### src/rtl/fu_sequencer.sv
// Multicycle issue controller for the 8-bit function unit: fetch, execute,
// 4x8 register file, {N,Z,C} flags, plus load-immediate, branch and halt.
module fu_sequencer #(
  parameter logic [7:0] START_PC = 8'h00
) (
  input  logic        clk,
  input  logic        rst,
  input  logic        start,
  output logic [7:0]  pc,
  output logic        instr_req,
  input  logic        instr_valid,
  input  logic [15:0] instr,
  output logic [7:0]  fu_a,
  output logic [7:0]  fu_b,
  output logic [3:0]  fu_sel,
  input  logic [7:0]  fu_g,
  input  logic        fu_n,
  input  logic        fu_z,
  input  logic        fu_c,
  output logic [2:0]  flags,
  output logic        busy,
  output logic        halted,
  input  logic [1:0]  dbg_sel,
  output logic [7:0]  dbg_data
);

  typedef enum logic [1:0] {S_IDLE, S_FETCH, S_EXEC, S_HALT} state_t;

  localparam logic [3:0] OP_CTRL  = 4'b1111;
  localparam logic [1:0] CT_LDI   = 2'b00;
  localparam logic [1:0] CT_BR    = 2'b01;
  localparam logic [1:0] CT_HALT  = 2'b10;

  state_t          state_q, state_d;
  logic [7:0]      pc_q, pc_d;
  logic [15:0]     ir_q, ir_d;
  logic [3:0][7:0] regs_q, regs_d;
  logic [2:0]      flags_q, flags_d;

  logic [3:0] op;
  logic [1:0] rd, ra, rb;
  logic [7:0] pc_inc;
  logic       br_taken;
  logic       c_update;

  assign op     = ir_q[15:12];
  assign rd     = ir_q[11:10];
  assign ra     = ir_q[9:8];
  assign rb     = ir_q[7:6];
  assign pc_inc = pc_q + 8'd1;

  // Branch condition is judged against the flags held before this EXEC.
  always_comb begin
    br_taken = 1'b0;
    unique case (ir_q[9:8])
      2'b00: br_taken = 1'b1;
      2'b01: br_taken = flags_q[1];
      2'b10: br_taken = flags_q[2];
      2'b11: br_taken = flags_q[0];
    endcase
  end

  // Only the arithmetic selects 0001..0110 produce a meaningful carry.
  assign c_update = (op >= 4'b0001) && (op <= 4'b0110);

  always_comb begin
    state_d = state_q;
    pc_d    = pc_q;
    ir_d    = ir_q;
    regs_d  = regs_q;
    flags_d = flags_q;
    fu_a    = 8'h00;
    fu_b    = 8'h00;
    fu_sel  = 4'b0000;

    unique case (state_q)
      S_IDLE: begin
        if (start) state_d = S_FETCH;
      end

      S_FETCH: begin
        if (instr_valid) begin
          ir_d    = instr;
          state_d = S_EXEC;
        end
      end

      S_EXEC: begin
        state_d = S_FETCH;
        if (op != OP_CTRL) begin
          fu_a       = regs_q[ra];
          fu_b       = regs_q[rb];
          fu_sel     = op;
          regs_d[rd] = fu_g;
          flags_d[2] = fu_n;
          flags_d[1] = fu_z;
          if (c_update) flags_d[0] = fu_c;
          pc_d       = pc_inc;
        end else begin
          unique case (ir_q[11:10])
            CT_LDI: begin
              regs_d[ir_q[9:8]] = ir_q[7:0];
              pc_d              = pc_inc;
            end
            CT_BR:   pc_d    = br_taken ? ir_q[7:0] : pc_inc;
            CT_HALT: state_d = S_HALT;
            default: pc_d    = pc_inc;
          endcase
        end
      end

      S_HALT: begin
        if (start) begin
          pc_d    = START_PC;
          state_d = S_FETCH;
        end
      end
    endcase
  end

  always_ff @(posedge clk) begin
    if (rst) begin
      state_q <= S_IDLE;
      pc_q    <= START_PC;
      ir_q    <= 16'h0000;
      regs_q  <= '0;
      flags_q <= 3'b000;
    end else begin
      state_q <= state_d;
      pc_q    <= pc_d;
      ir_q    <= ir_d;
      regs_q  <= regs_d;
      flags_q <= flags_d;
    end
  end

  assign pc        = pc_q;
  assign instr_req = (state_q == S_FETCH);
  assign busy      = (state_q == S_FETCH) || (state_q == S_EXEC);
  assign halted    = (state_q == S_HALT);
  assign flags     = flags_q;
  assign dbg_data  = regs_q[dbg_sel];

endmodule
### config.mk
export PLATFORM = asap7
export DESIGN_NAME = fu_sequencer
export DESIGN_NICKNAME = d
export VERILOG_FILES = /design/src/rtl/fu_sequencer.sv
export SDC_FILE = /design/constraint.sdc
export NUM_CORES = 1
export LEC_CHECK = 0
export ABC_AREA = 1
export BUFFER_PORTS_ARGS = -buffer_cell BUFx4_ASAP7_75t_R
export CAP_MARGIN = 5
export CORE_UTILIZATION = 40
export CORNER = WC
export DETAILED_ROUTE_END_ITERATION = 8
export MAX_ROUTING_LAYER = M5
export PLACE_DENSITY = 0.71
export SYNTH_ARGS = -nofsm -noshare
export SYNTH_HDL_FRONTEND = slang
export SYNTH_SLANG_ARGS = --single-unit
export TNS_END_PERCENT = 50
### constraint.sdc
# times in ps, capacitances in fF
create_clock -name clk -period 780 [get_ports clk]
set_input_delay 0 -clock clk [delete_from_list [all_inputs] [get_ports clk]]
set_output_delay 0 -clock clk [all_outputs]
set_load 0.5 [all_outputs]
==> results.yml, run 1 <==
outcome:
  status: "completed"
yosys:
  yosysUniqueCellTypes: 28
  syn_area_per_cell_um2: 0.115
  ys_seq_elements: 61
  synth_cells: 654
  synth_nets: 687
  syn_area_um2: 75.1
  seq_area_frac_synth: 0.237
  yosysWarnings: 1
sta:
  hold_violations: 0
  finalSetupViolCount: 0
  final.min_clock_period_ps: 577
  fin_ws_ps: 203
  worst_pin_slew_ps: 262
  finalMaxSlewViolations: 0
  rsz0062_at_grt: "no"
  max_freq_ghz: 1.73
  fin_skew_ps: 6.65
  fin_crit_sh: 0.739
  relSlewSlack: 0.181
  fin_tns_setup_ps: 0
final_layout:
  area_delta_synth_final_pct: 13.7
  drive_above_1_share: 0.296
  fin_util: 0.463
  diodes: 0
  final_common_cell: "NAND2x1"
  most-common-layout-cells: "NAND2x1, INVx1, BUFx4"
  fin_nets: 755
global_route:
  grt_pass1_wl_mm: 2.57
  track_usage: 0.105
  grt_max_degree: 53
  first_global_vias: 5147
  overflow: 0
worst_setup_path:
  r2r_start: "ir_q[13]"
  worstPathRequired_ps: 780
  crit_start: "ir_q[6]"
  regToRegSetupSlack_ps: 217
  arrival_ps: 577
  ff2ff_path_depth: 8
  crit_type: "reg2out"
  cp-endpoint: "fu_b[3]"
  slowest_delay_ps: 170
  crit_slowest_cell: "DFFHQNx1"
  crit_chain: "INVx1 -> OA21x2 -> OA21x2 -> OA21x2 -> BUFx4"
  endpoint_kind: "primary output"
  r2r-end: "regs_q[26]"
  crit_top_cell: "OA21x2"
  worstSetupStartpointType: "flip-flop"
  crit_path_max_fanout: 18
routing:
  vias: 5525
  wl_mm: 1.61
  firstDrtPassIters: 4
  drtAntennaViolNets: 0
  drt-initial-drc-count: 180
  vias_per_cell: 6.68
  drt-wirelength-per-cell_um: 1.94
  drc_errors: 0
place:
  hpwl_mm: 1.26
  port_buffers: 74
  gp_congestion: 0.608
  dp_slack_ps: 238
clocking:
  htreeDepth: 3
  cts_tree: "done"
  clk_latency_ps: 92
  clockRootBuffer: "BUFx4"
  cts.sinks: 61
  clockBufferDepth: 2
  cts_buffers: 9
  ctsResizeCount: 0
  path_clk_slew_ps: 31
floorplan:
  die_y_um: 15.7
  die_w_um: 15.7
  core_um2: 184
  initial_utilization: 0.407
  io_pins: 75
  rows: 50
  fp.dieArea_um2: 246
worst_hold_path:
  holdPathStages: 4
  hold_class: "in2reg"
pwr:
  ir_worst_vdd_mv: 0.817
  powerDensity_mw_per_mm2: 2180
  p_leak_uw: 1.13
job:
  drv_cap: 0
[how the worst min path moves through the flow]
stage / slack [ps] / end / from
detailed placement: 68 / flags[0] / fu_c
global route: 0.4 / ir_q[14] / instr[14]
global placement: 68 / flags[0] / fu_c
floorplan: 13 / regs_q[0] / rst
CTS: 0.5 / flags[2] / fu_n
finish: 5 / ir_q[14] / instr[14]
[layer usage]
layer / global-route usage / wire length [µm] / vias to the layer above
M7: - / 0 / -
M2: 0.198 / 711 / 2934
M5: 0.0238 / 49 / 0
M3: 0.154 / 753 / 253
M1: - / - / 2286
M6: - / 0 / 0
M4: 0.0167 / 92 / 52
[report_power, final]
group / total (µW) / internal [µW] / switching [µW]
clock network: 62.3 / 36.1 / 26.2
logic: 43.4 / 18.8 / 23.6
registers: 80.0 / 76.3 / 3.52
[cells in the mapped netlist]
cell / number / share of area
INVx1: 89 / 0.052
AO21x1: 68 / 0.079
AO22x1: 16 / 0.028
BUFx2: 37 / 0.036
OR3x1: 8 / 0.0093
NOR2x1: 37 / 0.043
NOR2x2: 4 / 0.0078
NOR3x1: 5 / 0.011
OA21x2: 55 / 0.075
NAND3x2: 2 / 0.0078
BUFx6f: 2 / 0.0039
OA22x2: 1 / 0.0019
INVx2: 3 / 0.0023
NAND2x1: 100 / 0.12
AOI21x1: 46 / 0.071
OAI22x1: 1 / 0.0019
BUFx4f: 7 / 0.011
AND4x1: 1 / 0.0014
BUFx12f: 3 / 0.010
NAND3x1: 55 / 0.12
NAND2x2: 2 / 0.0039
BUFx3: 4 / 0.0047
AND3x1: 12 / 0.014
AND2x2: 5 / 0.0058
XOR2x2: 2 / 0.0043
OAI21x1: 13 / 0.020
OA211x2: 15 / 0.023
DFFHQNx1: 61 / 0.24
[critical path, delay by kind of cell, from the launching register on]
| family | cells | cell delay [ps] |
|---|---|---|
| compound gates | 3 | 134 |
| buf+inv | 2 | 177 |
| flops | 1 | 170 |
[repair_timing]
action	in CTS	in global routing
endpoints found under the hold margin	60	1
hold buffers	31	1
setup buffers	0	0
[state kept, by name, summed over array words and instances (netlist names)]
signal   count
flags        3
ir_q        16
pc           8
regs_q      32
state_q      2
[through the flow]
step	cells	total power, µW	cell area, µm²	hold slack [ps]
floorplan	654	117	75.1	13.2
global route	827	191	85.3	0.435
finish	827	186	85.3	5.39
detailed placement	779	124	81.0	68.1
CTS	826	186	85.2	0.530
global placement	779	124	81.0	68.0
[cells by family after synthesis]
family	Yosys count	synth area share
buffers and inverters	145	0.120
AO/OA/AOI/OAI	215	0.301
AND/OR/NAND/NOR	231	0.338
XOR/XNOR	2	0.00427
flip-flops	61	0.237
[final cells by class]
| cell class | instances | area (µm²) |
|---|---|---|
| fill | 993 | 99.1 |
| multi-input combinational | 448 | 48.3 |
| sequential | 61 | 17.8 |
| timing repair buffer | 110 | 10.3 |
| inverter | 92 | 4.07 |
| tap | 100 | 2.92 |
| clock buffer | 15 | 1.92 |
| clock inverter | 1 | 0.0729 |
Note: power is estimated with default switching activity, not from simulation.
==> run 2: changes to the inputs <==
PLACE_DENSITY = 0.74   (was 0.71)
clock period = 520 ps   (was 780 ps; I/O delays follow)
==> run 2 against run 1 <==
- sequential power increased by 47%
- sequential share of layout area down 0.17 points
- register-to-register slack got worse by 160 ps
- routed wire length up 3.2%
- clock power up 26%
- clock skew shrank 0.38 ps
- critical path type unchanged
- largest cell class unchanged
==> results.yml, run 2 (synthesis gave the netlist of run 1 again) <==
sta:
  fin_skew_ps: 6.27
  finalSetupViolCount: 0
  final.min_clock_period_ps: 485
  fin_crit_sh: 0.932
  fin_ws_ps: 35.3
  worst_pin_slew_ps: 268
  finalMaxSlewViolations: 0
  fin_tns_setup_ps: 0
  max_freq_ghz: 2.06
  relSlewSlack: 0.162
  whs_ps: 3.94
  hold_violations: 0
  rsz0062_at_grt: "no"
global_route:
  grt_max_degree: 49
  overflow: 0
  track_usage: 0.107
  first_global_vias: 5034
  grt_pass1_wl_mm: 2.58
floorplan:
  die_w_um: 15.7
  fp.dieArea_um2: 246
  initial_utilization: 0.407
  rows: 50
  core_um2: 184
  io_pins: 75
  die_y_um: 15.7
clocking:
  clockRootBuffer: "BUFx4"
  postCtsSetupRepairBufs: 0
  cts_tree: "done"
  clk_latency_ps: 90
  clockBufferDepth: 2
  htreeDepth: 3
  path_clk_slew_ps: 30
  cts_buffers: 9
  cts.sinks: 61
routing:
  drt-wirelength-per-cell_um: 1.97
  vias: 5673
  drc_errors: 0
  wl_mm: 1.66
  vias_per_cell: 6.76
  firstDrtPassIters: 4
  drt-initial-drc-count: 136
  drtAntennaViolNets: 0
outcome:
  status: "completed"
pwr:
  combPwrFrac: 0.255
  p_leak_uw: 1.14
  ir_worst_vdd_mv: 0.954
  p_int_uw: 185
  pwr-share-clk: 0.297
  p_sw_uw: 78.5
  power_frac_seq: 0.447
  powerDensity_mw_per_mm2: 3080
  p_sw_frac: 0.297
  p_total_uw: 265
worst_setup_path:
  worstPathRequired_ps: 520
  ff2ff_path_depth: 7
  endpoint_kind: "primary output"
  worstSetupStartpointType: "flip-flop"
  arrival_ps: 485
  crit_path_max_fanout: 18
  crit_type: "reg2out"
final_layout:
  fin_nets: 769
  largest_reg_flops: 32
  final_common_cell: "NAND2x1"
  top_register: "regs_q"
  ff_latch_area_um2: 17.8
  drive_above_1_share: 0.306
  most-common-layout-cells: "NAND2x1, INVx1, BUFx4"
  area_delta_synth_final_pct: 14.6
  diodes: 0
  multi_input_area_um2: 48.4
  nFillCells: 997
job:
  drv_cap: 0
worst_hold_path:
  holdPathStages: 4
  hold_class: "in2reg"
place:
  gp_congestion: 0.604
  port_buffers: 74
  dp_slack_ps: 42.4
  hpwl_mm: 1.27
-- run 2: changes by cell type in the layout (fill, tap and decap cells not counted), sizes merged --
| cell | change |
|---|---|
| NAND3 | +1 |
| BUF | +12 |
| INV | -1 |
-- run 2: final timing paths --
check	from	endpoint	slack (ps)
worst min register to register	regs_q[9]	regs_q[9]	107
worst min-delay path	instr[7]	ir_q[7]	4
worst max-delay path	ir_q[15]	fu_b[3]	35
worst max register to register	ir_q[15]	regs_q[29]	53
-- run 2: area by class of cell --
class,count,share of cell area
clock buffers,14,0.0185
inverters,92,0.0475
multi-input cells,449,0.563
flip-flops and latches,61,0.207
well taps,100,0.0339
repair buffers,123,0.130
-- run 2: metrics by stage --
| stage | cells | cell area, µm² | utilization |
|---|---|---|---|
| 6_report | 839 | 86.0 | 0.466 |
| 5_1_grt | 839 | 86.0 | 0.466 |
| 4_1_cts | 834 | 85.6 | 0.464 |
| 3_5_place_dp | 793 | 82.0 | 0.445 |
| 3_3_place_gp | 793 | 82.0 | 0.445 |
| 2_1_floorplan | 654 | 75.1 | - |
-- run 2: routing by layer --
metal / part of all wire / GRT usage / vias to the layer above / routed length, µm
M7: 0 / - / - / 0
M6: 0 / - / 0 / 0
M5: 0.033 / 0.0275 / 0 / 55
M4: 0.059 / 0.0128 / 58 / 98
M3: 0.48 / 0.159 / 254 / 787
M2: 0.43 / 0.202 / 3047 / 714
M1: - / - / 2314 / -
-- run 2: timing repair --
item                       4_1_cts  5_1_grt
pin swaps                        1        0
hold endpoints to repair        35        5
cloned                           1        0
setup endpoints to repair       16       16
gates resized for setup          0        1
hold buffers                    26        5
-- run 2: critical path, stage by stage (launching register included) --
cell	delay, ps
DFFHQNx1	91
INVx2	41
NAND3x2	67
NAND2x2	56
INVx3	53
OA21x2	46
BUFx4	34
-- run 2: power groups by stage --
| stage | clock, µW | combinational, µW | sequential, µW |
|---|---|---|---|
| 3_3_place_gp | 0 | 63.8 | 123 |
| 5_1_grt | 83.4 | 70.7 | 119 |
| 4_1_cts | 79.0 | 67.1 | 118 |
| 6_report | 78.7 | 67.6 | 118 |
| 2_1_floorplan | 0 | 52.9 | 122 |
| 3_5_place_dp | 0 | 64.1 | 123 |
==> run 3: changes to the inputs <==
PLACE_DENSITY = default   (was 0.74)
==> run 3 against run 2 <==
- sequential share of layout area down 0.24 points
- register-to-register slack worse by 9.8 ps
- critical path depth did not move
- global-route usage rose by 0.53 points
- design area rose by 1.2%
- setup slack worse by 4.7 ps
==> results.yml, run 3 (synthesis gave the netlist of run 1 again) <==
global_route:
  first_global_vias: 5388
  grt-busiest-layer: "M2"
  grt_max_degree: 38
  track_usage: 0.113
  grt_use_m4: 0.0170
  overflow: 0
  use_m3: 0.173
  grt_pass1_wl_mm: 2.71
  use_m2: 0.204
final_layout:
  diodes: 0
  largest_reg_flops: 32
  final_cells: 847
  ff_latch_area_um2: 17.8
  area_delta_synth_final_pct: 15.9
  nFillCells: 970
  top_register: "regs_q"
  most-common-layout-cells: "NAND2x1, INVx1, BUFx4"
  fin_util: 0.472
  multi_input_area_um2: 48.3
  fin_nets: 775
  drive_above_1_share: 0.315
  final_common_cell: "NAND2x1"
routing:
  vias_per_cell: 6.75
  routed-wl-m3_um: 851
  drt-wirelength-per-cell_um: 2.06
  wl_m2_um: 742
  m4_length_um: 104
  drtAntennaViolNets: 0
  drt-initial-drc-count: 144
  vias: 5715
  wl_mm: 1.75
  firstDrtPassIters: 4
  drc_errors: 0
sta:
  relSlewSlack: 0.134
  fin_skew_ps: 6.79
  hold_violations: 0
  fin_crit_sh: 0.941
  finalSetupViolCount: 0
  rsz0062_at_grt: "no"
  max_freq_ghz: 2.04
  finalMaxSlewViolations: 0
  final.min_clock_period_ps: 489
  worst_pin_slew_ps: 277
  fin_tns_setup_ps: 0
clocking:
  path_clk_slew_ps: 33
  cts_buffers: 9
  clk_latency_ps: 90
  htreeDepth: 3
  cts.sinks: 61
  clockRootBuffer: "BUFx4"
  cts_tree: "done"
  clockBufferDepth: 2
worst_setup_path:
  ff2ff_path_depth: 7
  worstSetupStartpointType: "flip-flop"
  endpoint_kind: "primary output"
  crit_chain: "INVx1 -> NAND2x1 -> INVx1 -> AO22x1 -> OA21x2 -> BUFx4"
  crit_top_cell: "INVx1"
  slowest_delay_ps: 119
  arrival_ps: 489
  regToRegSetupSlack_ps: 44
  r2r-end: "regs_q[26]"
  cp-endpoint: "fu_a[0]"
  worstPathRequired_ps: 520
  crit_slowest_cell: "DFFHQNx1"
  crit_path_max_fanout: 8
  crit_start: "ir_q[8]"
  r2r_start: "ir_q[15]"
  crit_type: "reg2out"
place:
  port_buffers: 74
  gp_congestion: 0.626
  dp.cells: 791
  hpwl_mm: 1.36
floorplan:
  core_um2: 184
  io_pins: 75
  die_y_um: 15.7
  initial_utilization: 0.407
  fp.dieArea_um2: 246
  die_w_um: 15.7
  rows: 50
pwr:
  powerDensity_mw_per_mm2: 3270
  p_leak_uw: 1.17
  ir_worst_vdd_mv: 1.18
job:
  drv_cap: 0
outcome:
  status: "completed"
worst_hold_path:
  hold_class: "in2reg"
[run 3: worst min-delay path by stage]
stage / start / end / slack (ps) / cells after the start
floorplan: rst / regs_q[0] / 13 / 2
global placement: rst / pc[2] / 52 / 2
detailed placement: rst / pc[0] / 53 / 2
CTS: instr[14] / ir_q[14] / 0.8 / 4
global route: start / state_q[1] / 7 / 5
finish: start / state_q[1] / 14 / 5
[run 3: cell type report]
| cell class | count | area share |
|---|---|---|
| multi-input cells | 448 | 0.555 |
| flip-flops and latches | 61 | 0.204 |
| repair buffers | 130 | 0.137 |
| inverters | 92 | 0.0469 |
| well taps | 100 | 0.0335 |
| clock buffers | 15 | 0.0233 |
| clock inverters | 1 | 0.000838 |
[run 3: stage by stage]
step | hold slack, ps | instance area (µm²) | total power [µW] | worst slack (ps)
2_1_floorplan | 13.2 | 75.1 | 175 | 105
3_3_place_gp | 51.6 | 82.0 | 187 | 39.8
3_5_place_dp | 52.6 | 82.0 | 188 | 28.2
4_1_cts | 0.843 | 86.4 | 286 | 6.44
5_1_grt | 6.85 | 87.0 | 293 | 8.45
6_report | 13.9 | 87.0 | 285 | 30.5
[run 3: worst max-delay path: cells and delay by family, from the launching register on]
family	cells	cell delay, ps
buffers and inverters	3	138
flip-flops	1	119
AO/OA/AOI/OAI	2	94
AND/OR/NAND/NOR	1	47
[run 3: metal layers]
| metal | share of wire | up-vias |
|---|---|---|
| M1 | - | 2326 |
| M2 | 0.42 | 3063 |
| M3 | 0.49 | 274 |
| M4 | 0.059 | 52 |
| M5 | 0.029 | 0 |
| M6 | 0 | 0 |
| M7 | 0 | - |
[run 3: what timing repair did]
item | 4_1_cts | 5_1_grt
setup buffers | 0 | 5
hold endpoints to repair | 42 | 3
hold buffers | 32 | 3
cloned | 0 | 0
endpoints found under the setup margin | 16 | 24
resized for setup | 1 | 0
pin swaps | 0 | 1
[run 3: report_power, final]
group	internal [µW]	leakage, µW	switching, µW
sequential	114	0.156	4.04
clock	58.1	0.0381	39.8
combinational	29.7	0.972	37.8
total	202	1.17	81.7
